==> config.mk <==
export PLATFORM = asap7
export DESIGN_NAME = mem_port_arbiter
export DESIGN_NICKNAME = d
export VERILOG_FILES = /design/src/rtl/mem_arb_pkg.sv /design/src/rtl/rr_arb2.sv /design/src/rtl/mem_port_arbiter.sv
export SDC_FILE = /design/constraint.sdc
export NUM_CORES = 1
export LEC_CHECK = 0
export BUFFER_PORTS_ARGS = -buffer_cell BUFx2_ASAP7_75t_R
export CORE_ASPECT_RATIO = 0.6
export CORE_UTILIZATION = 50
export CORNER = WC
export CTS_CLUSTER_DIAMETER = 30
export DETAILED_ROUTE_END_ITERATION = 6
export GPL_TIMING_DRIVEN = 1
export PLACE_DENSITY = 0.8
export SETUP_SLACK_MARGIN = 30.0
export SLEW_MARGIN = 10
export SYNTH_ARGS = -nofsm -noshare
export SYNTH_HDL_FRONTEND = slang
export SYNTH_HIERARCHICAL = 1
export SYNTH_MINIMUM_KEEP_SIZE = 0
export SYNTH_SLANG_ARGS = --single-unit
==> constraint.sdc <==
# times in ps, capacitances in fF
create_clock -name clk -period 720 [get_ports clk]
set_input_delay 72 -clock clk [delete_from_list [all_inputs] [get_ports clk]]
set_output_delay 72 -clock clk [all_outputs]
set_load 1 [all_outputs]
==> src/rtl/mem_arb_pkg.sv <==
// rtl/mem_arb_pkg.sv - shared types and grant ids for the instr/data memory port arbiter
package mem_arb_pkg;

  typedef enum logic [1:0] {
    ST_IDLE  = 2'd0,
    ST_ISSUE = 2'd1,
    ST_WAIT  = 2'd2,
    ST_RESP  = 2'd3
  } state_t;

  localparam logic GNT_I = 1'b0;
  localparam logic GNT_D = 1'b1;

  // One-hot request mask for a grant id: bit 0 is the fetch port, bit 1 the data port.
  function automatic logic [1:0] id_mask(input logic id);
    return id ? 2'b10 : 2'b01;
  endfunction

endpackage

==> src/rtl/rr_arb2.sv <==
// rtl/rr_arb2.sv - two-way round-robin picker with per-requester exclusion
import mem_arb_pkg::*;

module rr_arb2 (
  input  logic [1:0] req,
  input  logic       last,
  input  logic [1:0] exclude,
  output logic [1:0] gnt,
  output logic       gnt_id
);

  logic [1:0] eligible;

  assign eligible = req & ~exclude;

  // On a tie the requester that did not win last time goes next.
  always_comb begin
    gnt_id = GNT_I;
    if (eligible == 2'b11) begin
      gnt_id = ~last;
    end else if (eligible[1]) begin
      gnt_id = GNT_D;
    end
    gnt = (eligible == 2'b00) ? 2'b00 : id_mask(gnt_id);
  end

endmodule

==> src/rtl/mem_port_arbiter.sv <==
// rtl/mem_port_arbiter.sv - shares one synchronous SRAM port between CPU fetch and data requests
import mem_arb_pkg::*;

module mem_port_arbiter #(
  parameter int ADDR_W  = 32,
  parameter int DATA_W  = 32,
  parameter int MEM_LAT = 1
) (
  input  logic              clk,
  input  logic              rst,
  input  logic              i_req,
  input  logic [ADDR_W-1:0] i_addr,
  output logic [DATA_W-1:0] i_rdata,
  output logic              i_valid,
  input  logic              d_req,
  input  logic              d_we,
  input  logic [ADDR_W-1:0] d_addr,
  input  logic [DATA_W-1:0] d_wdata,
  output logic [DATA_W-1:0] d_rdata,
  output logic              d_valid,
  output logic              m_en,
  output logic              m_we,
  output logic [ADDR_W-1:0] m_addr,
  output logic [DATA_W-1:0] m_wdata,
  input  logic [DATA_W-1:0] m_rdata,
  output logic              busy
);

  localparam int            CW       = $clog2(MEM_LAT) + 1;
  localparam logic [CW-1:0] CNT_INIT = CW'(MEM_LAT - 1);

  state_t        state;
  state_t        state_nx;
  logic [CW-1:0] cnt;
  logic [CW-1:0] cnt_nx;
  logic          take;
  logic          owner;
  logic          last;
  logic          we_lat;
  logic [1:0]    gnt;
  logic [1:0]    exclude;
  logic          gnt_id;

  // The port just being answered may not win again straight out of RESP.
  assign exclude = (state == ST_RESP) ? id_mask(owner) : 2'b00;

  rr_arb2 u_arb (
    .req     ({d_req, i_req}),
    .last    (last),
    .exclude (exclude),
    .gnt     (gnt),
    .gnt_id  (gnt_id)
  );

  // Next-state logic; a grant can be taken from IDLE or straight out of RESP.
  always_comb begin
    state_nx = state;
    cnt_nx   = cnt;
    take     = 1'b0;
    case (state)
      ST_IDLE: begin
        if (|gnt) begin
          take     = 1'b1;
          state_nx = ST_ISSUE;
        end
      end
      ST_ISSUE: begin
        state_nx = ST_WAIT;
        cnt_nx   = CNT_INIT;
      end
      ST_WAIT: begin
        if (cnt == '0) begin
          state_nx = ST_RESP;
        end else begin
          cnt_nx = cnt - CW'(1);
        end
      end
      ST_RESP: begin
        if (|gnt) begin
          take     = 1'b1;
          state_nx = ST_ISSUE;
        end else begin
          state_nx = ST_IDLE;
        end
      end
      default: state_nx = ST_IDLE;
    endcase
  end

  // State and latency counter registers.
  always_ff @(posedge clk or negedge rst) begin
    if (!rst) begin
      state <= ST_IDLE;
      cnt   <= '0;
    end else begin
      state <= state_nx;
      cnt   <= cnt_nx;
    end
  end

  // Capture the winning request so the requester may change its inputs after grant.
  always_ff @(posedge clk or negedge rst) begin
    if (!rst) begin
      owner   <= GNT_I;
      last    <= GNT_D;
      we_lat  <= 1'b0;
      m_addr  <= '0;
      m_wdata <= '0;
    end else if (take) begin
      owner  <= gnt_id;
      last   <= gnt_id;
      we_lat <= (gnt_id == GNT_D) && d_we;
      m_addr <= (gnt_id == GNT_D) ? d_addr : i_addr;
      if (gnt_id == GNT_D) begin
        m_wdata <= d_wdata;
      end
    end
  end

  // Registered strobes derived from the state being entered.
  always_ff @(posedge clk or negedge rst) begin
    if (!rst) begin
      m_en    <= 1'b0;
      m_we    <= 1'b0;
      busy    <= 1'b0;
      i_valid <= 1'b0;
      d_valid <= 1'b0;
    end else begin
      m_en    <= (state_nx == ST_ISSUE);
      m_we    <= take && (gnt_id == GNT_D) && d_we;
      busy    <= (state_nx != ST_IDLE);
      i_valid <= (state_nx == ST_RESP) && (owner == GNT_I);
      d_valid <= (state_nx == ST_RESP) && (owner == GNT_D);
    end
  end

  // Read data is taken on the last WAIT edge and held until that port's next read.
  always_ff @(posedge clk or negedge rst) begin
    if (!rst) begin
      i_rdata <= '0;
      d_rdata <= '0;
    end else if ((state == ST_WAIT) && (cnt == '0)) begin
      if (owner == GNT_I) begin
        i_rdata <= m_rdata;
      end else if (!we_lat) begin
        d_rdata <= m_rdata;
      end
    end
  end

endmodule

# ---- Word level (Yosys, flattened, before mapping)
# Cells that the tools add are included.
dict set report word_totals {
  inputBits 133
  regBits 139
}
dict set report classes {
  eq_ne 6
  addsub 1
  bitwise 6
  reduce_logical 15
  muxes 15
}
# cell n
set op_table {}
lappend op_table {{32-bit two-way mux} 1}
lappend op_table {{2-bit two-way mux} 6}
lappend op_table {{2-bit == test, second input constant} 4}
lappend op_table {{2-bit one-hot mux with 4 select lines} 1}
lappend op_table {{1-bit logical AND} 6}
lappend op_table {{1-bit two-way mux} 6}
lappend op_table {{2-bit by 1-bit == test with 1-bit output, second input constant} 2}
lappend op_table {{2-bit logical NOT} 2}
lappend op_table {{1-bit inverter} 4}
lappend op_table {{2-bit AND reduction} 2}
lappend op_table {{2-bit nonzero test} 2}
lappend op_table {{2-bit OR reduction} 2}
lappend op_table {{3-bit AND reduction} 1}
lappend op_table {{2-bit AND} 1}
lappend op_table {{2-bit inverter} 1}
lappend op_table {{1-bit one-hot mux with 2 select lines} 1}
lappend op_table {{1-bit subtractor, second input constant} 1}

# ---- Logic depth before layout (Yosys ltp)
# Gate-level depths: netlist of the first run.
dict set report depth {
  word_depth 13
  ltp_mapped 13
  mapped_depth_nobuf 9
}

# ---- By module
# The synthesis of the first run kept the hierarchy.
# mod n_inst cells_per_inst seq_area_each_um2 area_each_um2
set modules_own_cells {}
lappend modules_own_cells {mem_port_arbiter 1 672 52.313 95.295}
lappend modules_own_cells {rr_arb2 1 8 0.000 0.700}

# ---- Least setup slack after synthesis of the first run
# OpenSTA, ideal clock, no wires.
dict set report synth_timing {
  path_type {register -> register}
  start {reg state[0]}
  end {reg m_addr[11]}
  n_path_buf 5
  stages_incl_launch_ff 14
  slack_ps 91.8
  arrival_ps 594.1
  period_less_slack_ps 628.2
  path_cell_list {DFFASRHQNx1 -> BUFx2 -> BUFx2 -> OR3x1 -> INVx1 -> INVx2 -> NAND2x1 -> NOR2x1 -> BUFx2 -> OR2x2 -> BUFx2 -> NAND2x2 -> BUFx2 -> OA21x2}
}
dict set report synth_between {
  elab_chain_len 11
  elab_cells_between_ends 16
  cone_classes {eq/ne: 2; mux: 8; bitwise: 2; reduce/logical: 4}
}
# element line
set synth_rtl {}
lappend synth_rtl {{start, declared} mem_port_arbiter.sv:32} ;# state_t state;
lappend synth_rtl {{start signal, assigned} mem_port_arbiter.sv:96} ;# state <= state_nx;
lappend synth_rtl {{2-bit == test (*)} mem_port_arbiter.sv:45} ;# assign exclude = (state == ST_RESP) ? id_mask(owner) : 2'b00;
lappend synth_rtl {{2-bit two-way mux (*)} mem_port_arbiter.sv:45}
lappend synth_rtl {{named net exclude[1]} mem_port_arbiter.sv:41} ;# logic [1:0] exclude;
lappend synth_rtl {{2-bit inverter (*)} rr_arb2.sv:14} ;# assign eligible = req & ~exclude;
lappend synth_rtl {{2-bit AND (*)} rr_arb2.sv:14}
lappend synth_rtl {{2-bit == test or 1-bit two-way mux (tied branches)} {rr_arb2.sv:19, rr_arb2.sv:21}}
lappend synth_rtl {{1-bit two-way mux (*)} rr_arb2.sv:19} ;# if (eligible == 2'b11) begin
lappend synth_rtl {{named net gnt_id} mem_port_arbiter.sv:42} ;# logic gnt_id;
lappend synth_rtl {{2-bit two-way mux (*)} mem_arb_pkg.sv:16} ;# return id ? 2'b10 : 2'b01;
lappend synth_rtl {{2-bit two-way mux (*)} rr_arb2.sv:24} ;# gnt = (eligible == 2'b00) ? 2'b00 : id_mask(gnt_id);
lappend synth_rtl {{named net gnt[1]} mem_port_arbiter.sv:40} ;# logic [1:0] gnt;
lappend synth_rtl {{2-bit OR reduction (*)} {mem_port_arbiter.sv:62, mem_port_arbiter.sv:79}}
lappend synth_rtl {{1-bit two-way mux (*)} {mem_port_arbiter.sv:62, mem_port_arbiter.sv:79}}
lappend synth_rtl {{1-bit two-way mux (*)} -}
lappend synth_rtl {{end signal, assigned} mem_port_arbiter.sv:113} ;# m_addr <= (gnt_id == GNT_D) ? d_addr : i_addr;
lappend synth_rtl {{end, declared} mem_port_arbiter.sv:23} ;# output logic [ADDR_W-1:0] m_addr,
# The timed path passes the listed nets; every way through them passes the cells marked *.
# A chain may end at the register's enable or synchronous reset.

# ---- Worst setup path after layout of the first run
dict set report layout_timing {
  start {reg owner}
  end {reg m_wdata[27]}
}
dict set report layout_between {
  elab_chain_len 12
  elab_cells_between_ends 14
  cone_classes {eq/ne: 1; mux: 8; bitwise: 2; reduce/logical: 3}
}
# element line
set layout_rtl {}
lappend layout_rtl {{start, declared} mem_port_arbiter.sv:37} ;# logic owner;
lappend layout_rtl {{start signal, assigned} mem_port_arbiter.sv:110} ;# owner <= gnt_id;
lappend layout_rtl {{2-bit two-way mux (*)} mem_arb_pkg.sv:16}
lappend layout_rtl {{2-bit two-way mux (*)} mem_port_arbiter.sv:45}
lappend layout_rtl {{named net exclude[1]} mem_port_arbiter.sv:41}
lappend layout_rtl {{2-bit inverter (*)} rr_arb2.sv:14}
lappend layout_rtl {{2-bit AND (*)} rr_arb2.sv:14}
lappend layout_rtl {{2-bit == test or 1-bit two-way mux (tied branches)} {rr_arb2.sv:19, rr_arb2.sv:21}}
lappend layout_rtl {{1-bit two-way mux} rr_arb2.sv:19}
lappend layout_rtl {{2-bit two-way mux} mem_arb_pkg.sv:16}
lappend layout_rtl {{2-bit two-way mux (*)} rr_arb2.sv:24}
lappend layout_rtl {{named net gnt[0]} mem_port_arbiter.sv:40}
lappend layout_rtl {{2-bit OR reduction (*)} {mem_port_arbiter.sv:62, mem_port_arbiter.sv:79}}
lappend layout_rtl {{1-bit two-way mux (*)} {mem_port_arbiter.sv:62, mem_port_arbiter.sv:79}}
lappend layout_rtl {{1-bit two-way mux (*)} -}
lappend layout_rtl {{2-bit AND reduction (no line) (*)} -}
lappend layout_rtl {{end signal, assigned} mem_port_arbiter.sv:115} ;# m_wdata <= d_wdata;
lappend layout_rtl {{end, declared} mem_port_arbiter.sv:24} ;# output logic [DATA_W-1:0] m_wdata,
# Marks and branches as above.

==> results_dict.tcl, run 1 <==
set metrics [dict create \
    outcome "finished, final reports clean" \
    synth_top_area_share_pct 54.5 \
    timing.final.max_slew_violations 0 \
    core.rowCount 39 \
    gp_congestion 0.551 \
    drt_iter0_drc 312 \
    initial_core_util_pct 51.2 \
    crit_required_ps 807 \
    yosysTopAreaCell "DFFASRHQNx1" \
    grt_pass1_vias 7393 \
    postRouteAntennaNets 0 \
    synth-seq-area-share_pct 54.5 \
    clockBufferDepth 2 \
    clk_latency_ps 122 \
    cts_tree "built" \
    fin_area_um2 129 \
    grt_max_degree 89 \
    setup-tns-final_ps 0 \
    synth_seq_cells 138 \
    path_clk_slew_ps 22 \
    crit_arrival_ps 664 \
    cts_hold_buf 59 \
    coreArea_um2 188 \
    routed_wl_um 2420 \
    dieWidth_um 19.9 \
    synth.avg_cell_area_um2 0.141 \
    clkSinkCount 138 \
    slew_headroom_pct 22.8 \
    post_dp_cell_area_um2 119 \
    h-tree-depth 4 \
    cts_inserted_buffers 17 \
    cts_resized 0 \
    power_density_mw_per_mm2 7770 \
    period_share_pct 80.1 \
    p_comb_share_pct 50.0 \
    io_pins 266 \
    tightestPinTransition_ps 247 \
    synth_area_um2 96.0 \
    grt-ovfl-total 0 \
    die_y_um 12.7 \
    grt_pass1_wl_um 3750 \
    firstDrtPassIters 4 \
    yosys_warnings 33 \
    dp_hpwl_um 1720 \
    p_clk_share_pct 17.4 \
    min_path_type "input pin to flop" \
    setup_viol 0 \
    total_power_w 0.00101 \
    grt_util_all_layers_pct 11.6 \
    fin_worst_skew_ps 7.04 \
    whs_ps 4.52 \
    synth_cells 680 \
    postCtsSetupRepairBufs 0 \
    viasPerCell 6.61 \
    irDropWorstVdd_mv 3.25 \
    layout_min_cycle_time_ps 577 \
    leakage_nw 1240 \
    drc_errors 0 \
    synth_area_leaders "DFFASRHQNx1 (54%), AO21x1 (13%), AND4x1 (6.8%), INVx1 (6.6%), OA21x2 (3.6%)" \
    wl_per_cell_um 1.99 \
    path_max_fanout 33 \
    die_area_um2 253 \
    end_kind "flop" \
    layout-drive-gt1-share_pct 41.0 \
    syn2layout_area_growth_pct 34.9 \
    cts-root-buf "BUFx4" \
    fmax_mhz 1730 \
    worstSetupPathType "flop to flop" \
    io_buffers 265 \
    internal_power_w 0.000647 \
    num-nets-final 1260 \
    ys_types 27 \
    vias 8053 \
    rsz0062_at_grt "no" \
    p_sw_w 0.000358 \
    crit_path_start_kind "flop" \
    sequentialPowerShare_pct 32.6 \
    cap_violations 0 \
    diodes 0 \
    swShare_pct 35.6 \
    hold_viol 0 \
]
==> state kept, by name (all words and copies together), names as in the netlist <==
signal / count
d_valid: 1
m_wdata: 32
busy: 1
we_lat: 1
state: 2
i_valid: 1
m_we: 1
owner: 1
m_en: 1
d_rdata: 32
m_addr: 32
i_rdata: 32
last: 1
==> cells by family (layout without fill, tap and decap cells) <==
| group | count (synthesis) | in the layout | synth area share, % |
|---|---|---|---|
| buffers and inverters | 200 | 523 | 12.2 |
| DFF | 138 | 138 | 54.5 |
| other | 1 | 138 | 0.0456 |
| xor gates and xnor gates | 1 | 1 | 0.182 |
| and+or+nand+nor | 141 | 141 | 14.1 |
| adders and majority gates | 1 | 1 | 0.137 |
| AOI/OAI and AO/OA | 198 | 198 | 18.9 |
==> stage by stage <==
step | worst slack (ps) | utilization (%) | cells
floorplan | 91.8 | - | 817
global placement | 157 | 63.7 | 1120
detailed placement | 157 | 63.7 | 1120
CTS | 151 | 68.7 | 1211
global route | 123 | 69.0 | 1218
finish | 143 | 69.0 | 1218
==> synth_stat cells <==
cell	instances
AND2x2	33
AND3x1	33
AND3x4	1
AND4x1	64
AO21x1	148
AO21x2	12
AOI21x1	1
BUFx12f	5
BUFx2	34
BUFx3	10
BUFx5	4
BUFx6f	1
DFFASRHQNx1	138
INVx1	144
INVx2	2
MAJx2	1
NAND2x1	1
NAND2x2	2
NOR2x1	2
OA211x2	1
OA21x2	34
OAI21x1	2
OR2x2	2
OR3x1	2
OR4x2	1
TIEHIx1	1
XNOR2x1	1
==> path summary, 6_finish.rpt <==
path	slack [ps]	from	depth (start not counted)	endpoint
worst min-delay path	5	m_rdata[0]	3	i_rdata[0]$_DFFE_PN0P_
max in group asynchronous	466	rst	4	m_addr[28]$_DFFE_PN0P_
min in group asynchronous	16	rst	3	m_wdata[11]$_DFFE_PN0P_
worst max-delay path	143	owner$_DFFE_PN0P_	9	m_wdata[27]$_DFFE_PN0P_
worst min register to register	84	last$_DFFE_PN1P_	1	last$_DFFE_PN1P_
worst max register to register	143	owner$_DFFE_PN0P_	9	m_wdata[27]$_DFFE_PN0P_
==> critical path, stage by stage, from the launching register on <==
cell         delay [ps]
DFFASRHQNx1         146
OR3x1                62
INVx1                18
INVx2                12
NAND2x1              21
OA211x2              45
OA21x2               40
BUFx2                94
AND3x1               59
AO21x1               27
==> cell type report <==
class,count,area [µm²]
fillers,998,58.2
tie cells,138,6.04
inverters,146,6.43
clock inverters,8,0.671
repair buffers,345,25.3
well taps,78,2.27
multi-input cells,341,31.9
flip-flops and latches,138,52.3
clock buffers,24,4.51
==> cell usage in the layout (no fill, tap or decap), drive strengths merged, types with 3 or more instances in the layout <==
cell type / n
AND2: 33
AND3: 34
NAND2: 3
AO21: 160
BUF: 369
DFFASRHQN: 138
INV: 154
AND4: 64
OA21: 34
TIEHI: 138
==> power groups by stage <==
| stage | combinational, W | sequential, W | clock [W] |
|---|---|---|---|
| 2_1_floorplan | 0.000402 | 0.000328 | 0 |
| 3_3_place_gp | 0.000493 | 0.000331 | 0 |
| 3_5_place_dp | 0.000496 | 0.000332 | 0 |
| 4_1_cts | 0.000503 | 0.000329 | 0.000176 |
| 5_1_grt | 0.000531 | 0.000332 | 0.000182 |
| 6_report | 0.000503 | 0.000328 | 0.000175 |
==> layer usage <==
| metal | track usage [%] | wire [µm] | part of all wire, % | vias up |
|---|---|---|---|---|
| M1 | - | - | - | 2970 |
| M2 | 28.5 | 864 | 36 | 4177 |
| M3 | 20.0 | 1010 | 42 | 767 |
| M4 | 6.28 | 453 | 19 | 139 |
| M5 | 3.46 | 100 | 4.1 | 0 |
| M6 | 0 | 0 | 0 | 0 |
| M7 | 0 | 0 | 0 | - |
Note: power is estimated with default switching activity, not from simulation.
==> run 2, diff against run 1 <==
Settings changed: CORE_UTILIZATION 50 to 47, PLACE_DENSITY 0.8 to 0.79.
Clock period 720 ps to 530 ps, I/O delays scaled along.
==> results_dict.tcl, run 2 (synthesis results as in run 1) <==
set metrics [dict create \
    drc_errors 0 \
    p_comb_share_pct 51.2 \
    routed_wl_um 2620 \
    crit_start "owner$_DFFE_PN0P_" \
    core.rowCount 40 \
    power_density_mw_per_mm2 10300 \
    crit_required_ps 620 \
    slew_headroom_pct 15.0 \
    multi_input_area_um2 32.1 \
    layout_setup_ws_ps 46.6 \
    cts_tree "built" \
    clk_latency_ps 122 \
    final_common_cell "BUFx2" \
    leakage_nw 1310 \
    post_dp_cell_area_um2 121 \
    postRouteAntennaNets 0 \
    worstSetupPathType "flop to flop" \
    reg2reg_depth 9 \
    p_clk_share_pct 16.7 \
    fin_worst_skew_ps 6.97 \
    cts-root-buf "BUFx4" \
    p_sw_w 0.000502 \
    cts_inserted_buffers 17 \
    tightestPinTransition_ps 272 \
    vias 8515 \
    layout-drive-gt1-share_pct 44.1 \
    setup_viol 0 \
    clockBufferDepth 2 \
    dp_hpwl_um 1790 \
    internal_power_w 0.000877 \
    fin_area_um2 134 \
    irDropWorstVdd_mv 3.41 \
    seq_area_um2 52.3 \
    fillerInstances 1024 \
    grt_util_all_layers_pct 11.9 \
    timing.final.max_slew_violations 0 \
    fmax_mhz 2070 \
    place_ws_ps 33.0 \
    firstDrtPassIters 4 \
    path_clk_slew_ps 23 \
    h-tree-depth 4 \
    period_share_pct 91.2 \
    io_pins 266 \
    end_kind "flop" \
    layout_min_cycle_time_ps 483 \
    layout_common_cells "BUFx2 (396), AO21x1 (148), INVx1 (143)" \
    dieWidth_um 20.5 \
    r2r_setup_slack_ps 47 \
    viasPerCell 6.65 \
    crit_arrival_ps 573 \
    wl_per_cell_um 2.05 \
    syn2layout_area_growth_pct 40.0 \
    crit_path_start_kind "flop" \
    sequentialPowerShare_pct 32.1 \
    io_buffers 265 \
    grt_max_degree 76 \
    worstReg2RegStart "owner$_DFFE_PN0P_" \
    num-nets-final 1321 \
    grt-ovfl-total 0 \
    grt_pass1_vias 7715 \
    r2r_end "m_addr[31]$_DFFE_PN0P_" \
    die_y_um 13.1 \
    die_area_um2 267 \
    hold_viol 0 \
    drt_iter0_drc 188 \
    diodes 0 \
    coreArea_um2 199 \
    path_max_fanout 34 \
    cp-endpoint "m_addr[31]$_DFFE_PN0P_" \
    rsz0062_at_grt "no" \
    outcome "finished, final reports clean" \
    min_path_type "input pin to flop" \
    cap_violations 0 \
    initial_core_util_pct 48.3 \
    grt_pass1_wl_um 3960 \
    gp_congestion 0.572 \
    swShare_pct 36.3 \
    clkSinkCount 138 \
]
==> run 2: cell count changes in the layout (fill, tap and decap cells not counted), sizes merged <==
cell and change:
BUF +58, INV +2, CKINVDC +1
==> run 2: critical path: stages, from the launching register on <==
cell and delay [ps]:
DFFASRHQNx1 112, OR3x1 54, INVx1 18, INVx2 15, NAND2x2 20, OA211x2 44, OR2x2 37, BUFx5 62
AO21x1 45, OA21x2 33
==> run 2: worst min path at each step <==
stage | startpoint | to | slack (ps) | depth (start not counted)
2_1_floorplan | rst | last$_DFFE_PN1P_ | 10 | 0
3_3_place_gp | last$_DFFE_PN1P_ | last$_DFFE_PN1P_ | 84 | 1
3_5_place_dp | rst | m_wdata[5]$_DFFE_PN0P_ | 85 | 1
4_1_cts | d_wdata[23] | m_wdata[23]$_DFFE_PN0P_ | 0.7 | 4
5_1_grt | d_wdata[21] | m_wdata[21]$_DFFE_PN0P_ | -0.8 | 4
6_report | d_wdata[21] | m_wdata[21]$_DFFE_PN0P_ | 5 | 4
==> run 2: area by class of cell <==
class	instances	share of cell area, %
Timing Repair Buffer	406	22.4
Inverter	146	4.78
Tap cell	80	1.74
Multi-Input combinational cell	341	23.9
Clock buffer	21	2.92
Clock inverter	11	0.933
Tie cell	138	4.49
Sequential cell	138	38.9
==> run 2: stage by stage <==
step	std cells	TNS [ps]	hold WS, ps	util, %	power [W]
after global placement	1131	0	83.8	60.6	0.00113
after floorplan	817	-1577	10.2	-	0.00101
final	1281	0	4.95	67.6	0.00138
after detailed placement	1131	0	85.0	60.6	0.00114
after CTS	1270	0	0.721	67.2	0.00138
after global routing	1281	0	-0.784	67.6	0.00143
==> run 2: routing by layer <==
metal | global-route usage, % | vias to the layer above | wire length [µm]
M7 | 0 | - | 0
M6 | 0 | 0 | 0
M5 | 3.85 | 0 | 121
M4 | 5.89 | 142 | 494
M3 | 21.1 | 859 | 1120
M2 | 28.5 | 4422 | 890
M1 | - | 3092 | -
==> run 2: what timing repair did <==
| action | 4_1_cts | 5_1_grt |
|---|---|---|
| setup endpoints to repair | 1 | 25 |
| endpoints found under the hold margin | 206 | 10 |
| hold buffers | 107 | 10 |
| setup buffers | 0 | 1 |
==> run 2: power groups by stage <==
| stage | Clock (W) | Sequential, W | Combinational (W) |
|---|---|---|---|
| finish | 0.000230 | 0.000444 | 0.000707 |
| detailed placement | 0 | 0.000449 | 0.000687 |
| floorplan | 0 | 0.000446 | 0.000560 |
| global route | 0.000239 | 0.000449 | 0.000744 |
| CTS | 0.000232 | 0.000444 | 0.000701 |
| global placement | 0 | 0.000447 | 0.000682 |
==> run 3, diff against run 2 <==
Settings changed: PLACE_DENSITY 0.79 to 0.78, SYNTH_HIERARCHICAL 1 to default, SYNTH_MINIMUM_KEEP_SIZE 0 to default.
==> results_dict.tcl, run 3 <==
set metrics [dict create \
    outcome "finished, final reports clean" \
    whs_ps 6.74 \
    use_m2_pct 27.6 \
    synth_cells 683 \
    synth_seq_cells 138 \
    rsz0062_at_grt "no" \
    clkSinkCount 138 \
    synth_ff_type "DFFASRHQNx1" \
    synth-seq-area-share_pct 50.8 \
    crit_arrival_ps 592 \
    io_pins 266 \
    viasPerCell 6.73 \
    internal_power_w 0.000907 \
    sequentialPowerShare_pct 34.3 \
    fillerInstances 1061 \
    wl_per_cell_um 2.04 \
    diodes 0 \
    layout-drive-gt1-share_pct 49.4 \
    layout_min_cycle_time_ps 481 \
    cts_tree "built" \
    p_sw_w 0.000493 \
    die_y_um 13.5 \
    path_max_fanout 36 \
    setup-tns-final_ps 0 \
    min_path_type "input pin to flop" \
    hold_start "d_wdata[30]" \
    async_flop_share_pct 100 \
    crit_required_ps 642 \
    syn2layout_area_growth_pct 39.4 \
    max_stage_delay_ps 127 \
    coreArea_um2 216 \
    worstHoldPathCells 4 \
    cp_slowest_cell "DFFASRHQNx1" \
    swShare_pct 35.2 \
    period_share_pct 90.7 \
    ys_types 30 \
    m4_usage_pct 5.35 \
    power_density_mw_per_mm2 9770 \
    layout_common_cells "BUFx2 (428), INVx1 (140), DFFASRHQNx1 (138), TIEHIx1 (138), OA21x2 (66)" \
    timing.final.max_slew_violations 0 \
    tightestPinTransition_ps 214 \
    clk_latency_ps 123 \
    firstDrtPassIters 7 \
    dp_hpwl_um 1810 \
    leakage_nw 1360 \
    r2r_setup_slack_ps 49 \
    synth_area_um2 103 \
    grt_busiest_layer "M2" \
    drc_errors 0 \
    routed_wl_um 2670 \
    end_kind "flop" \
    core.rowCount 42 \
    final_common_cell "BUFx2" \
    postRouteAntennaNets 0 \
    grt-ovfl-total 0 \
    gp_congestion 0.564 \
    path_clk_slew_ps 23 \
    seq_area_um2 52.3 \
    cap_violations 0 \
    crit_path_start_kind "flop" \
    clockBufferDepth 2 \
    grt_max_degree 83 \
    setup_viol 0 \
    grt_pass1_vias 8088 \
    io_buffers 265 \
    worstReg2RegStart "state[1]$_DFF_PN0_" \
    cts-root-buf "BUFx4" \
    num-nets-final 1350 \
    synth_top_area_share_pct 50.8 \
    grt_pass1_wl_um 4150 \
    dieWidth_um 21.1 \
    yosys_warnings 1 \
    reg2reg_depth 5 \
    yosysTopAreaCell "DFFASRHQNx1" \
    worstSetupPathType "flop to flop" \
    synth.avg_cell_area_um2 0.151 \
    whs_endpoint "m_wdata[30]$_DFFE_PN0P_" \
    grt_use_m3_pct 20.0 \
    grt_util_all_layers_pct 11.4 \
    hold_viol 0 \
    crit_start "state[1]$_DFF_PN0_" \
    h-tree-depth 4 \
    place_ws_ps 62.6 \
    vias 8835 \
    layout_setup_ws_ps 49.4 \
    fin_worst_skew_ps 6.90 \
    synth_area_leaders "DFFASRHQNx1 (51%), AO211x2 (7.3%), OA21x2 (6.5%), INVx1 (5.9%), AO21x1 (5.6%)" \
    r2r_end "m_addr[30]$_DFFE_PN0P_" \
    p_clk_share_pct 16.4 \
    die_area_um2 284 \
    initial_core_util_pct 47.6 \
    yosys-top-cells-count "INVx1 (140), DFFASRHQNx1 (138), AO21x1 (66), OA21x2 (66), NOR2x1 (63)" \
    crit_chain "BUFx2, OR3x1, BUFx3, AO32x1, OA21x2" \
    drt_iter0_drc 352 \
    multi_input_area_um2 39.3 \
    fmax_mhz 2080 \
    cts_inserted_buffers 17 \
    irDropWorstVdd_mv 4.11 \
    p_comb_share_pct 49.2 \
    slew_headroom_pct 33.1 \
    synth.most_common_cell "INVx1" \
]
==> run 3: worst max-delay path by stage <==
stage / endpoint / slack, ps / cells after the start
after floorplan: m_wdata[17]$_DFFE_PN0P_ / 145 / 6
after global placement: m_addr[30]$_DFFE_PN0P_ / 68 / 5
final: m_addr[30]$_DFFE_PN0P_ / 49 / 5
after detailed placement: m_addr[30]$_DFFE_PN0P_ / 63 / 5
after CTS: m_addr[30]$_DFFE_PN0P_ / 55 / 5
after global routing: m_addr[19]$_DFFE_PN0P_ / 37 / 5
==> run 3: area by class of cell <==
class	count	area share (%)
Timing Repair Buffer	436	22.5
Sequential cell	138	36.5
Tie cell	138	4.21
Multi-Input combinational cell	345	27.4
Clock buffer	22	2.93
Clock inverter	9	0.528
Inverter	141	4.31
Tap cell	84	1.71
==> run 3: through the flow <==
stage / std cells / instance area, µm² / utilization, % / total power, W
6_report: 1313 / 144 / 66.4 / 0.00140
5_1_grt: 1313 / 144 / 66.4 / 0.00145
4_1_cts: 1296 / 142 / 65.8 / 0.00140
3_5_place_dp: 1130 / 127 / 58.9 / 0.00116
3_3_place_gp: 1130 / 127 / 58.9 / 0.00115
2_1_floorplan: 820 / 109 / - / 0.000983
==> run 3: kinds of logic (layout without fill, tap and decap cells) <==
kind of cell           after synthesis  count (layout)  synth area share [%]
AND/OR/NAND/NOR                    109             109                  9.43
buffers and inverters              199             608                  11.0
XOR/XNOR                             1               1                 0.156
flip-flops                         138             138                  50.8
other                                1             138                0.0425
AO/OA/AOI/OAI                      235             235                  28.6
==> run 3: worst max-delay path: cells and delay by family (launching register included) <==
family                 cells  cell delay [ps]
AND/OR/NAND/NOR            1               66
AO/OA/AOI/OAI              2              103
buffers and inverters      2              162
flip-flops                 1              127
==> run 3: power groups by stage <==
stage / Sequential [W] / Clock [W] / Combinational [W]
global route: 0.000488 / 0.000240 / 0.000726
CTS: 0.000481 / 0.000232 / 0.000686
detailed placement: 0.000485 / 0 / 0.000670
global placement: 0.000484 / 0 / 0.000662
floorplan: 0.000475 / 0 / 0.000508
finish: 0.000481 / 0.000230 / 0.000690
==> run 3: timing repair <==
item | in CTS | in global routing
hold buffers | 135 | 17
hold endpoints to repair | 212 | 17
setup buffers | 0 | 0
==> run 3: metal layers <==
| metal | up-vias | wire, µm |
|---|---|---|
| M1 | 3201 | - |
| M2 | 4602 | 933 |
| M3 | 874 | 1170 |
| M4 | 158 | 450 |
| M5 | 0 | 116 |
| M6 | 0 | 0 |
| M7 | - | 0 |
